## src/rtl/csi2_pkg.sv

```systemverilog
// Shared CSI-2 definitions: data types, sync byte, CRC constants, FSM/packet enums, header ECC.
// Latency: n/a (constants, types and a pure combinational function).
// Backpressure: n/a.
//
// Contents:
//   DT_FS / DT_FE / DT_RAW8  data-type codes
//   SYNC_BYTE                leader byte sent on every lane at start of an HS burst
//   CRC_SEED / CRC_POLY      reflected CRC-16 (0x1021 bit-reversed)
//   state_t / pkt_t          transmitter FSM state and current packet kind
//   hdr_t                    packet header {ecc, wc, di}
//   ecc24()                  CSI-2 Hamming ECC over {WC, DI}; also used by the receiver header check
package csi2_pkg;

    localparam logic [5:0]  DT_FS     = 6'h00;
    localparam logic [5:0]  DT_FE     = 6'h01;
    localparam logic [5:0]  DT_RAW8   = 6'h2A;
    localparam logic [7:0]  SYNC_BYTE = 8'hB8;
    localparam logic [15:0] CRC_SEED  = 16'hFFFF;
    localparam logic [15:0] CRC_POLY  = 16'h8408;

    typedef enum logic [2:0] {
        ST_IDLE,
        ST_SYNC,
        ST_HDR0,
        ST_HDR1,
        ST_PAYLOAD,
        ST_CRC,
        ST_GAP
    } state_t;

    typedef enum logic [1:0] {
        PK_FS,
        PK_LINE,
        PK_FE
    } pkt_t;

    typedef struct packed {
        logic [7:0]  ecc;
        logic [15:0] wc;
        logic [7:0]  di;
    } hdr_t;

    // d = {WC[15:0], DI[7:0]}; d[0] is DI bit 0. The two top ECC bits are reserved as 0.
    function automatic logic [7:0] ecc24(input logic [23:0] d);
        logic [5:0] p;
        p[0] = d[0]  ^ d[1]  ^ d[2]  ^ d[4]  ^ d[5]  ^ d[7]  ^ d[10] ^ d[11] ^ d[13] ^ d[16]
             ^ d[20] ^ d[21] ^ d[22] ^ d[23];
        p[1] = d[0]  ^ d[1]  ^ d[3]  ^ d[4]  ^ d[6]  ^ d[8]  ^ d[10] ^ d[12] ^ d[14] ^ d[17]
             ^ d[20] ^ d[21] ^ d[22] ^ d[23];
        p[2] = d[0]  ^ d[2]  ^ d[3]  ^ d[5]  ^ d[6]  ^ d[9]  ^ d[11] ^ d[12] ^ d[15] ^ d[18]
             ^ d[20] ^ d[21] ^ d[22];
        p[3] = d[1]  ^ d[2]  ^ d[3]  ^ d[7]  ^ d[8]  ^ d[9]  ^ d[13] ^ d[14] ^ d[15] ^ d[19]
             ^ d[20] ^ d[21] ^ d[23];
        p[4] = d[4]  ^ d[5]  ^ d[6]  ^ d[7]  ^ d[8]  ^ d[9]  ^ d[16] ^ d[17] ^ d[18] ^ d[19]
             ^ d[20] ^ d[22] ^ d[23];
        p[5] = d[10] ^ d[11] ^ d[12] ^ d[13] ^ d[14] ^ d[15] ^ d[16] ^ d[17] ^ d[18] ^ d[19]
             ^ d[21] ^ d[22] ^ d[23];
        return {2'b00, p};
    endfunction

endpackage

```

## src/rtl/csi2_crc16_2b.sv

```systemverilog
// Two-bytes-per-cycle update of the reflected CSI-2 payload CRC-16 (b0 first, then b1).
// Latency: combinational, zero cycles.
// Backpressure: none; the caller decides when to register crc_out.
//
// Ports:
//   crc_in  [15:0]  running CRC before this beat
//   b0      [7:0]   first payload byte of the beat (lane 0)
//   b1      [7:0]   second payload byte of the beat (lane 1)
//   crc_out [15:0]  running CRC after both bytes
module csi2_crc16_2b
    import csi2_pkg::*;
(
    input  logic [15:0] crc_in,
    input  logic [7:0]  b0,
    input  logic [7:0]  b1,
    output logic [15:0] crc_out
);

    logic [15:0] c;

    // Bytes enter LSB first, so the register shifts right and feeds back the reflected polynomial.
    always_comb begin
        c = crc_in;
        for (int i = 0; i < 8; i++) begin
            c = (c[0] ^ b0[i]) ? ((c >> 1) ^ CRC_POLY) : (c >> 1);
        end
        for (int i = 0; i < 8; i++) begin
            c = (c[0] ^ b1[i]) ? ((c >> 1) ^ CRC_POLY) : (c >> 1);
        end
        crc_out = c;
    end

endmodule

```

## src/rtl/csi2_byte_tx.sv

```systemverilog
// Two-lane CSI-2 byte-level frame transmitter: FS, LINES RAW8 line packets, FE, each with gap.
// Latency: frame_go -> SYNC on the lanes next cycle; payload beats pass to the lanes in the accept cycle.
// Backpressure: none inside a packet; a missing pix_valid beat is sent as 0x00 and flagged in underrun.
//
// Ports:
//   sys_clk                 byte clock, rising edge
//   reset                   asynchronous, active-high
//   frame_go                start-of-frame pulse, accepted only in IDLE
//   pix_data[15:0]/pix_valid payload beat ([7:0] -> lane 0, [15:8] -> lane 1)
//   pix_ready               high in every PAYLOAD cycle; the beat present is consumed that cycle
//   lane0_byte/lane1_byte   lane byte buses to the HS serializer
//   hs_active               high from SYNC through the last byte of a packet
//   busy                    frame in progress
//   underrun                sticky zero-fill flag, cleared by an accepted frame_go
//   frame_cnt[15:0]         frame number carried in FS/FE WC, 1..FFFF
// Build option: CSI2_TX_TESTPAT_EN replaces pix_data/pix_valid with an internal ramp generator.
module csi2_byte_tx
    import csi2_pkg::*;
#(
    parameter int unsigned LINE_BYTES = 640,
    parameter int unsigned LINES      = 480,
    parameter logic [1:0]  VC         = 2'd0,
    parameter logic [5:0]  DT_LINE    = DT_RAW8,
    parameter int unsigned LP_GAP     = 8
) (
    input  logic        sys_clk,
    input  logic        reset,
    input  logic        frame_go,
    input  logic [15:0] pix_data,
    input  logic        pix_valid,
    output logic        pix_ready,
    output logic [7:0]  lane0_byte,
    output logic [7:0]  lane1_byte,
    output logic        hs_active,
    output logic        busy,
    output logic        underrun,
    output logic [15:0] frame_cnt
);

    localparam int unsigned BEATS  = LINE_BYTES / 2;
    localparam int unsigned BEAT_W = (BEATS  > 1) ? $clog2(BEATS)  : 1;
    localparam int unsigned LINE_W = (LINES  > 1) ? $clog2(LINES)  : 1;
    localparam int unsigned GAP_W  = (LP_GAP > 1) ? $clog2(LP_GAP) : 1;

    localparam logic [BEAT_W-1:0] BEAT_LAST = BEAT_W'(BEATS - 1);
    localparam logic [LINE_W-1:0] LINE_LAST = LINE_W'(LINES - 1);
    localparam logic [GAP_W-1:0]  GAP_LAST  = GAP_W'(LP_GAP - 1);

    state_t              state;
    pkt_t                pkt;
    logic [LINE_W-1:0]   line_cnt;
    logic [BEAT_W-1:0]   beat_cnt;
    logic [GAP_W-1:0]    gap_cnt;
    logic [7:0]          lane0_q;
    logic [7:0]          lane1_q;
    logic [15:0]         crc_q;
    logic [15:0]         crc_nxt;
    logic [7:0]          beat0;
    logic [7:0]          beat1;
    logic                beat_ok;
    hdr_t                hdr;

    // Header of the packet currently being sent; FS and FE both carry the frame number.
    always_comb begin
        hdr = '0;
        case (pkt)
            PK_FS: begin
                hdr.di = {VC, DT_FS};
                hdr.wc = frame_cnt;
            end
            PK_FE: begin
                hdr.di = {VC, DT_FE};
                hdr.wc = frame_cnt;
            end
            default: begin
                hdr.di = {VC, DT_LINE};
                hdr.wc = 16'(LINE_BYTES);
            end
        endcase
        hdr.ecc = ecc24({hdr.wc, hdr.di});
    end

`ifdef CSI2_TX_TESTPAT_EN
    // Ramp: lane0 = col + line, lane1 = col + 1 + line, col = byte index within the line.
    logic [7:0] pat_base;
    assign pat_base = 8'({beat_cnt, 1'b0}) + 8'(line_cnt);
    assign beat0    = pat_base;
    assign beat1    = pat_base + 8'd1;
    assign beat_ok  = 1'b1;
`else
    assign beat0    = pix_valid ? pix_data[7:0]  : 8'h00;
    assign beat1    = pix_valid ? pix_data[15:8] : 8'h00;
    assign beat_ok  = pix_valid;
`endif

    csi2_crc16_2b u_crc (
        .crc_in  (crc_q),
        .b0      (beat0),
        .b1      (beat1),
        .crc_out (crc_nxt)
    );

    // Payload bytes bypass the lane registers so the beat accepted this cycle is the one on the
    // lanes; every other byte (sync, header, CRC, idle) comes from the lane registers.
    assign lane0_byte = (state == ST_PAYLOAD) ? beat0 : lane0_q;
    assign lane1_byte = (state == ST_PAYLOAD) ? beat1 : lane1_q;

    always_ff @(posedge sys_clk or posedge reset) begin
        if (reset) begin
            state     <= ST_IDLE;
            pkt       <= PK_FS;
            line_cnt  <= '0;
            beat_cnt  <= '0;
            gap_cnt   <= '0;
            lane0_q   <= 8'h00;
            lane1_q   <= 8'h00;
            crc_q     <= CRC_SEED;
            pix_ready <= 1'b0;
            hs_active <= 1'b0;
            busy      <= 1'b0;
            underrun  <= 1'b0;
            frame_cnt <= 16'h0001;
        end else begin
            case (state)
                ST_IDLE: begin
                    if (frame_go) begin
                        state     <= ST_SYNC;
                        pkt       <= PK_FS;
                        line_cnt  <= '0;
                        busy      <= 1'b1;
                        underrun  <= 1'b0;
                        hs_active <= 1'b1;
                        lane0_q   <= SYNC_BYTE;
                        lane1_q   <= SYNC_BYTE;
                    end
                end
                ST_SYNC: begin
                    state   <= ST_HDR0;
                    lane0_q <= hdr.di;
                    lane1_q <= hdr.wc[7:0];
                end
                ST_HDR0: begin
                    state   <= ST_HDR1;
                    lane0_q <= hdr.wc[15:8];
                    lane1_q <= hdr.ecc;
                end
                ST_HDR1: begin
                    crc_q   <= CRC_SEED;
                    lane0_q <= 8'h00;
                    lane1_q <= 8'h00;
                    if (pkt == PK_LINE) begin
                        state     <= ST_PAYLOAD;
                        beat_cnt  <= '0;
                        pix_ready <= 1'b1;
                    end else begin
                        state     <= ST_GAP;
                        gap_cnt   <= '0;
                        hs_active <= 1'b0;
                    end
                end
                ST_PAYLOAD: begin
                    crc_q    <= crc_nxt;
                    beat_cnt <= beat_cnt + 1'b1;
                    if (!beat_ok) begin
                        underrun <= 1'b1;
                    end
                    // The final beat's CRC goes straight into the lane registers for the CRC cycle.
                    if (beat_cnt == BEAT_LAST) begin
                        state     <= ST_CRC;
                        pix_ready <= 1'b0;
                        lane0_q   <= crc_nxt[7:0];
                        lane1_q   <= crc_nxt[15:8];
                    end
                end
                ST_CRC: begin
                    state     <= ST_GAP;
                    gap_cnt   <= '0;
                    hs_active <= 1'b0;
                    lane0_q   <= 8'h00;
                    lane1_q   <= 8'h00;
                end
                ST_GAP: begin
                    if (gap_cnt == GAP_LAST) begin
                        gap_cnt <= '0;
                        if (pkt == PK_FE) begin
                            state     <= ST_IDLE;
                            busy      <= 1'b0;
                            frame_cnt <= (frame_cnt == 16'hFFFF) ? 16'h0001 : frame_cnt + 16'd1;
                        end else begin
                            state     <= ST_SYNC;
                            hs_active <= 1'b1;
                            lane0_q   <= SYNC_BYTE;
                            lane1_q   <= SYNC_BYTE;
                            if (pkt == PK_FS) begin
                                pkt      <= PK_LINE;
                                line_cnt <= '0;
                            end else if (line_cnt == LINE_LAST) begin
                                pkt <= PK_FE;
                            end else begin
                                line_cnt <= line_cnt + 1'b1;
                            end
                        end
                    end else begin
                        gap_cnt <= gap_cnt + 1'b1;
                    end
                end
                default: begin
                    state <= ST_IDLE;
                end
            endcase
        end
    end

endmodule

```

## config.mk

```make
export PLATFORM = ihp-sg13g2
export DESIGN_NAME = csi2_byte_tx
export DESIGN_NICKNAME = d
export VERILOG_FILES = /design/src/rtl/csi2_pkg.sv /design/src/rtl/csi2_crc16_2b.sv /design/src/rtl/csi2_byte_tx.sv
export SDC_FILE = /design/constraint.sdc
export NUM_CORES = 1
export LEC_CHECK = 0
export ABC_AREA = 1
export BUFFER_PORTS_ARGS = -buffer_cell sg13g2_buf_1
export CORE_MARGIN = 20
export CORE_UTILIZATION = 30
export DETAILED_ROUTE_END_ITERATION = 8
export PLACE_DENSITY_LB_ADDON = 0.2
export SLEW_MARGIN = 20
export SYNTH_ARGS = -nofsm -noshare
export SYNTH_HDL_FRONTEND = slang
export SYNTH_HIERARCHICAL = 1
export SYNTH_SLANG_ARGS = --single-unit
```

## constraint.sdc

```tcl
create_clock -name sys_clk -period 5 [get_ports sys_clk]
set_input_delay 1 -clock sys_clk [delete_from_list [all_inputs] [get_ports sys_clk]]
set_output_delay 1 -clock sys_clk [all_outputs]
set_load 0.02 [all_outputs]
```

After elaboration in Yosys (flattened, before gate mapping)
Index checks and enable logic that the tools add are counted.
{"block": "classes", "addsub": 4, "muxes": 67, "bitwise_logic": 105, "n_reduce_logical": 20, "n_eq_ne": 22}
{"cell": "16-bit two-way mux", "count": 17}
{"cell": "8-bit one-hot mux with 6 select lines", "count": 2}
{"cell": "1-bit XOR", "count": 89}
{"cell": "8-bit two-way mux", "count": 9}
{"cell": "9-bit two-way mux", "count": 6}
{"cell": "2-bit inverter with 3-bit output", "count": 16}
{"cell": "24-bit one-hot mux with 2 select lines", "count": 1}
{"cell": "9-bit one-hot mux with 2 select lines", "count": 2}
{"cell": "16-bit one-hot mux with 2 select lines", "count": 1}
{"cell": "3-bit one-hot mux with 7 select lines", "count": 1}
{"cell": "5-bit AND reduction", "count": 4}
{"cell": "9-bit by 1-bit adder with 9-bit output (second input constant)", "count": 2}
{"cell": "9-bit equality test (second input constant)", "count": 2}
{"cell": "16-bit by 1-bit adder with 16-bit output (second input constant)", "count": 1}
{"cell": "16-bit equality test (second input constant)", "count": 1}
{"cell": "3-bit two-way mux", "count": 5}
{"cell": "2-bit inequality test (second input constant)", "count": 7}
{"cell": "3-bit equality test (second input constant)", "count": 4}
{"cell": "2-bit two-way mux", "count": 6}
{"cell": "3-bit AND reduction", "count": 4}
{"cell": "1-bit two-way mux", "count": 11}
{"cell": "3-bit one-hot mux with 3 select lines", "count": 1}
{"cell": "3-bit by 2-bit equality test with 1-bit output (second input constant)", "count": 2}
{"cell": "3-bit inequality test (second input constant)", "count": 2}
{"cell": "17 further kinds", "count": 22}
{"block": "totals", "input_bits": 20, "reg_bits": 78, "word_cells": 231}

Longest topological paths before layout
Gate-level depths: netlist of the first run.
{"block": "depth", "ltp_word": 35, "ltp_mapped": 17}

Modules after synthesis
Netlist of the first run, hierarchy kept.
{"mod": "csi2_byte_tx", "area_per_inst_um2": 8663.0, "instances": 1, "seq_area_each_um2": 3821.1, "cells_per_inst": 661}
{"mod": "csi2_crc16_2b", "area_per_inst_um2": 1168.5, "instances": 1, "seq_area_each_um2": 0.0, "cells_per_inst": 107}

Worst setup path after synthesis of the first run
No wires, ideal clock.
{"block": "synth_path", "path_kind": "input to output", "start": "input port pix_valid", "end": "output port lane0_byte[4]", "required_time_ns": 4.000, "path_stages": 4, "arrival_time_ns": 1.573, "slack_ns": 2.427, "cell_sequence": "buf_1 -> buf_1 -> nand2_1 -> o21ai_1"}
{"block": "synth_via", "elab_chain_cells": 2}
{"element": "start, declared", "line": "csi2_byte_tx.sv:30", "rtl": "input logic pix_valid,"}
{"element": "8-bit two-way mux", "line": "csi2_byte_tx.sv:91", "rtl": "assign beat0 = pix_valid ? pix_data[7:0] : 8'h00;"}
{"element": "8-bit two-way mux", "line": "csi2_byte_tx.sv:105", "rtl": "assign lane0_byte = (state == ST_PAYLOAD) ? beat0 : lane0_q;"}
{"element": "end, declared", "line": "csi2_byte_tx.sv:32", "rtl": "output logic [7:0] lane0_byte,"}
No other way between the ends.

Final worst setup path of the first run
{"block": "layout_path", "start": "input port pix_valid", "end": "output port lane0_byte[0]"}
Same word-level chain as after synthesis.

==> impl_metrics.json, run 1 <==
{
  "run_status": "finished, violations left",
  "violations": "max-fanout violations",
  "yosys_register_bits": 78,
  "crit_path_max_fanout": 8,
  "worstPathCellList": "buf_1 > buf_1 > buf_1 > nand2_1 > o21ai_1 > buf_1",
  "cts-resized-gates": 0,
  "cts_buffer_depth": 2,
  "critPathLaunchType": "input port",
  "min_path_cells": 2,
  "viasPerCell": 5.69,
  "cts_hold_buf": 0,
  "htreeDepth": 4,
  "setup_slack_ps": 2160,
  "cts_sinks": 78,
  "yosys_most_used_dff": "dfrbpq_1",
  "finalSetupViolCount": 0,
  "antenna_found_initial": 0,
  "most-common-layout-cells": "nand2_1 (195), inv_1 (111), buf_1 (89)",
  "fmax_mhz": 352,
  "required_ps": 4000,
  "ys_types": 31,
  "skew_ps": 15.8,
  "synth-compound-area-share": 0.117,
  "max_stage_delay_ps": 210,
  "grt_max_degree": 17,
  "synth_comb_area_leader": "simple AND/OR/NAND/NOR gates",
  "yosysWarningCount": 4,
  "crit_slowest_cell": "buf_1",
  "worstMarginPinSlew_ps": 435,
  "diodes": 0,
  "hold_path.class": "flip-flop to flip-flop",
  "core_area_um2": 32100,
  "die_h_um": 221,
  "drtAntennaViolNets": 0,
  "synth-xor-area-share": 0.114,
  "period_share": 0.568,
  "crit_type": "input port to output port",
  "rsz0062_at_grt": "false",
  "layout-drive-gt1-share": 0.0635,
  "synth_fp_nets": 788,
  "cts_setup_buffers": 0,
  "hold_start": "crc_q[5]",
  "syn_area_per_cell_um2": 12.8,
  "max_cap_viol_count": 0,
  "critPathArrivalTime_ps": 1840,
  "initial_utilization": 0.307,
  "vias": 4843,
  "r2r-start": "state[2]",
  "dieArea_um2": 48900,
  "clk_pin_slew_worst_paths_ps": 30,
  "fp.dieW_um": 221,
  "io_pins": 56,
  "grtUsagemetal3": 0.105,
  "p_total_mw": 2.67,
  "cts_root_buffer": "buf_8",
  "route.detailed.drc": 0,
  "syn2layout_area_growth_pct": 11.8,
  "dpl_cell_area_um2": 10200,
  "clk_latency_ps": 310,
  "worstHoldEndpoint": "crc_q[5]",
  "hold_viol": 0,
  "wl_per_cell_um": 24.6,
  "slew_violations": 0,
  "r2r_cells": 10,
  "cts_tree": "built",
  "final_cell_area_um2": 11000,
  "vdd_drop_max_uv": 5090,
  "drv_fanout": 1,
  "use_metal2": 0.134,
  "overflow": 0,
  "port_buffers": 55,
  "slew_headroom": 0.827,
  "grt_pass1_wl_um": 32900,
  "ys_seq_area_frac": 0.389,
  "use_metal4": 0.000545,
  "dp_slack_ps": 2040,
  "final_nets": 871,
  "crit_top_cell": "buf_1",
  "cp-end-kind": "output port",
  "busiest_layer": "Metal2",
  "synth-simple-area-share": 0.286,
  "syn-cell-area_um2": 9830,
  "hpwlAfterDp_um": 17000,
  "regToRegSetupSlack_ps": 3320,
  "timing.rr.end": "lane1_q[5]",
  "tns_ps": 0,
  "nWellTaps": 0,
  "grtUsageTotal": 0.0592,
  "wl_um": 21000,
  "synth.mux.area_fraction": 0.00369,
  "rows": 47,
  "numCtsBuffers": 17,
  "gp_congestion": 0.486,
  "grt_pass1_vias": 5162,
  "fin_util": 0.343,
  "p_leak_nw": 1360,
  "min_period_ps": 2840,
  "layout_commonest_cell": "nand2_1",
  "drtPass1Iterations": 4,
  "synthCells": 768,
  "powerDensity_nw_per_um2": 243,
  "drt-initial-drc-count": 136
}
where the power goes:
| part | switching (mW) | total, mW | internal (mW) |
|---|---|---|---|
| Combinational | 0.611 | 1.01 | 0.397 |
| Clock | 0.211 | 0.692 | 0.480 |
| Sequential | 0.0146 | 0.967 | 0.953 |
| Total | 0.836 | 2.67 | 1.83 |
layer usage:
layer   share of wire  wire length [um]
Metal2           0.51             10600
Metal3           0.48             10100
Metal4          0.010               217
Metal5              0                 0
flip-flops by register name, summed over array words and instances (netlist names):
| name | flops |
|---|---|
| pix_ready | 1 |
| frame_cnt | 16 |
| state | 3 |
| lane1_q | 8 |
| hs_active | 1 |
| pkt | 2 |
| busy | 1 |
| crc_q | 16 |
| line_cnt | 9 |
| beat_cnt | 9 |
| gap_cnt | 3 |
| underrun | 1 |
| lane0_q | 8 |
area by class of cell:
class                           count  area (um2)
Clock buffer                       17         749
Clock inverter                      2        10.9
Fill cell                        2165       21100
Inverter                          115         644
Multi-Input combinational cell    550        5120
Sequential cell                    78        3820
Timing Repair Buffer               89         646
worst max-delay path, delay by kind of cell:
family                 cells  cell delay [ps]
AO/OA/AOI/OAI              1              110
buffers and inverters      4              620
AND/OR/NAND/NOR            1              110
worst max path at each step:
stage | slack (ps) | endpoint | depth (start not counted) | start
5_1_grt | 2030 | lane0_byte[2] | 6 | pix_valid
3_3_place_gp | 2110 | lane0_q[3] | 16 | pix_valid
3_5_place_dp | 2040 | lane0_q[3] | 16 | pix_valid
2_1_floorplan | 2430 | lane0_byte[4] | 4 | pix_valid
4_1_cts | 2140 | lane0_byte[0] | 6 | pix_valid
6_report | 2160 | lane0_byte[0] | 6 | pix_valid
per-stage QoR:
stage                     hold WS, ps  cells
after floorplan                   268    768
after global placement            279    832
after detailed placement          282    832
after CTS                         291    851
after global routing              307    851
final                             288    851
synthesized netlist by cell type (7+ instances only):
cell type | count | area, um2
dfrbpq_1 | 78 | 3820
nand2_1 | 195 | 1420
nand2_2 | 18 | 196
nor2_1 | 52 | 377
a22oi_1 | 20 | 217
buf_1 | 17 | 123
o21ai_1 | 60 | 544
xor2_1 | 21 | 305
nand2b_1 | 17 | 154
nand3_1 | 31 | 281
inv_1 | 109 | 593
nor2_2 | 10 | 109
nor3_1 | 13 | 118
nor2b_1 | 7 | 63.5
xnor2_1 | 56 | 813
a21oi_1 | 34 | 308
kinds of logic after synthesis:
family,after synthesis
compound gates,120
xor+xnor,77
buf+inv,140
flops,78
mux,2
simple gates,351
Note: power is estimated with default switching activity, not from simulation.
==> inputs of run 2 (changes only) <==
Clock period 5 ns to 2.3 ns, I/O delays scaled along.
==> impl_metrics.json, run 2 (same netlist as run 1, synthesis figures left out) <==
{
  "final_cell_area_um2": 11100,
  "cp-end-kind": "output port",
  "rsz0062_at_grt": "false",
  "die_h_um": 221,
  "slew_violations": 0,
  "htreeDepth": 4,
  "cts_setup_buffers": 0,
  "core_area_um2": 32100,
  "drv_fanout": 1,
  "violations": "max-fanout violations",
  "period_share": 0.881,
  "overflow": 0,
  "fillCellCount": 2186,
  "route.detailed.drc": 0,
  "layout_commonest_cell": "nand2_1",
  "port_buffers": 55,
  "cts_tree": "built",
  "most-common-layout-cells": "nand2_1 (195), inv_1 (111), buf_1 (99)",
  "max_cap_viol_count": 0,
  "timing.hold.ws_ps": 289,
  "hold_start": "crc_q[4]",
  "hpwlAfterDp_um": 17300,
  "r2r_cells": 9,
  "fp.dieW_um": 221,
  "min_path_cells": 2,
  "wl_um": 21000,
  "drtAntennaViolNets": 0,
  "slew_headroom": 0.884,
  "grt_max_degree": 17,
  "critPathArrivalTime_ps": 1570,
  "vias": 4875,
  "cts_root_buffer": "buf_8",
  "hold_viol": 0,
  "cts-resized-gates": 0,
  "skew_ps": 11.7,
  "layout-drive-gt1-share": 0.0638,
  "crit_path_max_fanout": 8,
  "worstPathCellList": "nand2_1 > buf_1 > buf_1 > o21ai_1 > buf_1",
  "max_stage_delay_ps": 280,
  "grtUsageTotal": 0.0599,
  "cts_sinks": 78,
  "drt-initial-drc-count": 149,
  "wl_per_cell_um": 24.3,
  "grt_pass1_vias": 5176,
  "cts_buffer_depth": 2,
  "vdd_drop_max_uv": 25800,
  "drtPass1Iterations": 4,
  "io_pins": 56,
  "nWellTaps": 0,
  "critPathLaunchType": "flip-flop",
  "regArea_um2": 3820,
  "dpl_cell_area_um2": 10300,
  "rows": 47,
  "initial_utilization": 0.307,
  "dieArea_um2": 48900,
  "syn2layout_area_growth_pct": 12.6,
  "clk_pin_slew_worst_paths_ps": 30,
  "clk_latency_ps": 310,
  "regToRegSetupSlack_ps": 580,
  "fmax_mhz": 493,
  "p_leak_nw": 1350,
  "finalSetupViolCount": 0,
  "gp_congestion": 0.490,
  "grt_pass1_wl_um": 33200,
  "crit_type": "flip-flop to output port",
  "p_total_mw": 5.77,
  "worstHoldEndpoint": "crc_q[4]",
  "numCtsBuffers": 17,
  "r2r-start": "state[2]",
  "multiInputGateArea_um2": 5120,
  "instances_no_fill": 862,
  "tns_ps": 0,
  "crit_top_cell": "buf_1",
  "diodes": 0,
  "cts_hold_buf": 0,
  "timing.rr.end": "lane1_q[4]",
  "powerDensity_nw_per_um2": 521,
  "antenna_found_initial": 0,
  "cp.buffers_inverters": 3,
  "crit_slowest_cell": "nand2_1",
  "min_period_ps": 2030,
  "viasPerCell": 5.66,
  "largest_registers": "crc_q (16), frame_cnt (16)",
  "place_inst": 843,
  "path_delay_family": "buffers and inverters",
  "hold_path.class": "flip-flop to flip-flop",
  "run_status": "finished, violations left",
  "required_ps": 1840,
  "worstMarginPinSlew_ps": 291,
  "path_depth": 5,
  "final_nets": 882
}
## run 2: cell type report
cell class | instances | share of cell area
multi-input cells | 550 | 0.462
flip-flops and latches | 78 | 0.345
clock buffers | 17 | 0.0677
repair buffers | 100 | 0.0662
inverters | 115 | 0.0582
clock inverters | 2 | 0.000983
## run 2: where the power goes
group / internal, mW / total, mW / switching (mW)
Sequential: 2.07 / 2.11 / 0.0346
Combinational: 0.873 / 2.16 / 1.29
Clock: 1.04 / 1.51 / 0.461
Total: 3.99 / 5.77 / 1.78
## run 2: worst max-delay path by stage
| stage | end | from | slack [ps] |
|---|---|---|---|
| final | lane0_byte[0] | state[2] | 270 |
| after global routing | lane0_byte[0] | state[2] | 120 |
| after CTS | lane0_byte[0] | state[2] | 220 |
| after detailed placement | lane0_q[2] | pix_valid | 110 |
| after global placement | lane0_q[2] | pix_valid | 120 |
| after floorplan | beat_cnt[0] | reset | 280 |
## run 2: metrics by stage
step,setup slack (ps),utilization
finish,273,0.345
global route,119,0.345
CTS,221,0.345
detailed placement,111,0.322
global placement,117,0.322
floorplan,278,-
## run 2: worst register-to-register path: cells and delay by family (launching register included)
family	cells	stage delay, ps
flip-flops	1	250
AND/OR/NAND/NOR	7	1030
buffers and inverters	2	320
## run 2: metal layers
layer	wire, um	share of wire	track usage
Metal2	10600	0.50	0.137
Metal3	10100	0.48	0.106
Metal4	273	0.013	0
Metal5	0	0	0
==> inputs of run 3 (changes only) <==
==> constraint.sdc (replaced) <==
create_clock -name sys_clk -period 2.3 [get_ports sys_clk]
set_input_delay 0.115 -clock sys_clk [delete_from_list [all_inputs] [get_ports sys_clk]]
set_output_delay 0.115 -clock sys_clk [all_outputs]
set_load 0.02 [all_outputs]
==> impl_metrics.json, run 3 (same netlist as run 1, synthesis figures left out) <==
{
  "run_status": "finished, violations left",
  "violations": "max-fanout violations",
  "drtPass1Iterations": 4,
  "critPathLaunchType": "input port",
  "regArea_um2": 3820,
  "die_h_um": 221,
  "use_metal2": 0.135,
  "period_share": 0.773,
  "required_ps": 2480,
  "antenna_found_initial": 0,
  "path_delay_family": "simple AND/OR/NAND/NOR gates",
  "worstMarginPinSlew_ps": 407,
  "cts_root_buffer": "buf_8",
  "max_stage_delay_ps": 220,
  "route.detailed.drc": 0,
  "io_pins": 56,
  "grtUsagemetal3": 0.107,
  "dp_slack_ps": 224,
  "crit_path_max_fanout": 8,
  "setup_slack_ps": 522,
  "hpwlAfterDp_um": 17300,
  "rows": 47,
  "wl_um": 21100,
  "busiest_layer": "Metal2",
  "initial_utilization": 0.307,
  "viasPerCell": 5.70,
  "largest_registers": "crc_q (16), frame_cnt (16)",
  "tns_ps": 0,
  "vdd_drop_max_uv": 16700,
  "diodes": 0,
  "drt-initial-drc-count": 206,
  "fillCellCount": 2152,
  "grt_pass1_vias": 5201,
  "cts_buffer_depth": 2,
  "dieArea_um2": 48900,
  "critPathArrivalTime_ps": 1960,
  "cts_tree": "built",
  "overflow": 0,
  "layout-drive-gt1-share": 0.0632,
  "grt_pass1_wl_um": 33000,
  "numCtsBuffers": 17,
  "grt_max_degree": 17,
  "htreeDepth": 4,
  "p_leak_nw": 1360,
  "crit_slowest_cell": "xnor2_1",
  "drv_fanout": 1,
  "crit_top_cell": "nand2_1",
  "clk_latency_ps": 300,
  "place_inst": 835,
  "core_area_um2": 32100,
  "cts_sinks": 78,
  "wl_per_cell_um": 24.7,
  "cp-end-kind": "flip-flop",
  "hold_viol": 0,
  "clk_pin_slew_worst_paths_ps": 30,
  "finalSetupViolCount": 0,
  "powerDensity_nw_per_um2": 527,
  "gp_congestion": 0.484,
  "slew_headroom": 0.838,
  "most-common-layout-cells": "nand2_1 (195), inv_1 (111), buf_1 (92)",
  "max_cap_viol_count": 0,
  "cts_setup_buffers": 0,
  "slew_violations": 0,
  "regToRegSetupSlack_ps": 590,
  "p_total_mw": 5.80,
  "rsz0062_at_grt": "false",
  "instances_no_fill": 854,
  "worstPathCellList": "buf_1 > buf_1 > nand2_1 > inv_1 > xnor2_1 > nand2_1 > nand2_2 > xnor2_1 > nand2_1 > nand2_1 > nand2b_1 > nand2_1 > nand2_1 > o21ai_1 > mux2_1",
  "final_nets": 874,
  "fmax_mhz": 562,
  "cts-resized-gates": 0,
  "syn2layout_area_growth_pct": 12.0,
  "multiInputGateArea_um2": 5120,
  "cp.buffers_inverters": 3,
  "vias": 4864,
  "fp.dieW_um": 221,
  "skew_ps": 2.81,
  "use_metal4": 0,
  "layout_commonest_cell": "nand2_1",
  "drtAntennaViolNets": 0,
  "grtUsageTotal": 0.0599,
  "port_buffers": 55,
  "hold_path.class": "input port to flip-flop",
  "min_period_ps": 1780,
  "crit_type": "input port to flip-flop",
  "cts_hold_buf": 0,
  "nWellTaps": 0
}
-- run 3: cell types whose count changed in the layout (fill, tap and decap cells not counted) --
| cell | change |
|---|---|
| buf_4 | -1 |
| buf_1 | -7 |
-- run 3: per-stage QoR --
| stage | hold WS, ps | cell area [um2] | utilization |
|---|---|---|---|
| after floorplan | 226 | 9830 | - |
| after global placement | 279 | 10200 | 0.320 |
| after detailed placement | 282 | 10200 | 0.320 |
| after CTS | 54.2 | 11000 | 0.343 |
| after global routing | 69.1 | 11000 | 0.343 |
| final | 65.0 | 11000 | 0.343 |
-- run 3: worst paths after layout --
path | start | end | depth (start not counted)
worst max-delay path | pix_valid | lane0_q[2] | 15
worst max register to register | state[0] | lane1_q[4] | 11
worst min register to register | underrun | underrun | 2
max in group asynchronous | reset | crc_q[10] | 4
min in group asynchronous | reset | line_cnt[6] | 2
worst min-delay path | frame_go | state[2] | 3
-- run 3: layer usage --
layer   wire length (um)  share of wire
Metal5                 0              0
Metal4               244          0.012
Metal3             10300           0.49
Metal2             10600           0.50
-- run 3: cell type report --
cell class	count	share of cell area
repair buffers	92	0.0606
inverters	115	0.0585
multi-input cells	550	0.465
clock buffers	17	0.0681
flip-flops and latches	78	0.347
clock inverters	2	0.000989
-- run 3: worst reg2reg max path: stages, from the launching register on --
cell and delay [ps]:
dfrbpq_1 220, inv_2 60, nand3_1 120, nor2_1 120, a21oi_2 120, nand2b_1 110, nor2_1 70, nand2_1 270
nor2_2 250, nand2_1 90, nor2_1 120, nor2_1 50
-- run 3: report_power, final --
group	switching, mW	internal [mW]
clock network	0.459	1.04
registers	0.0360	2.07
logic	1.33	0.863
total	1.82	3.98
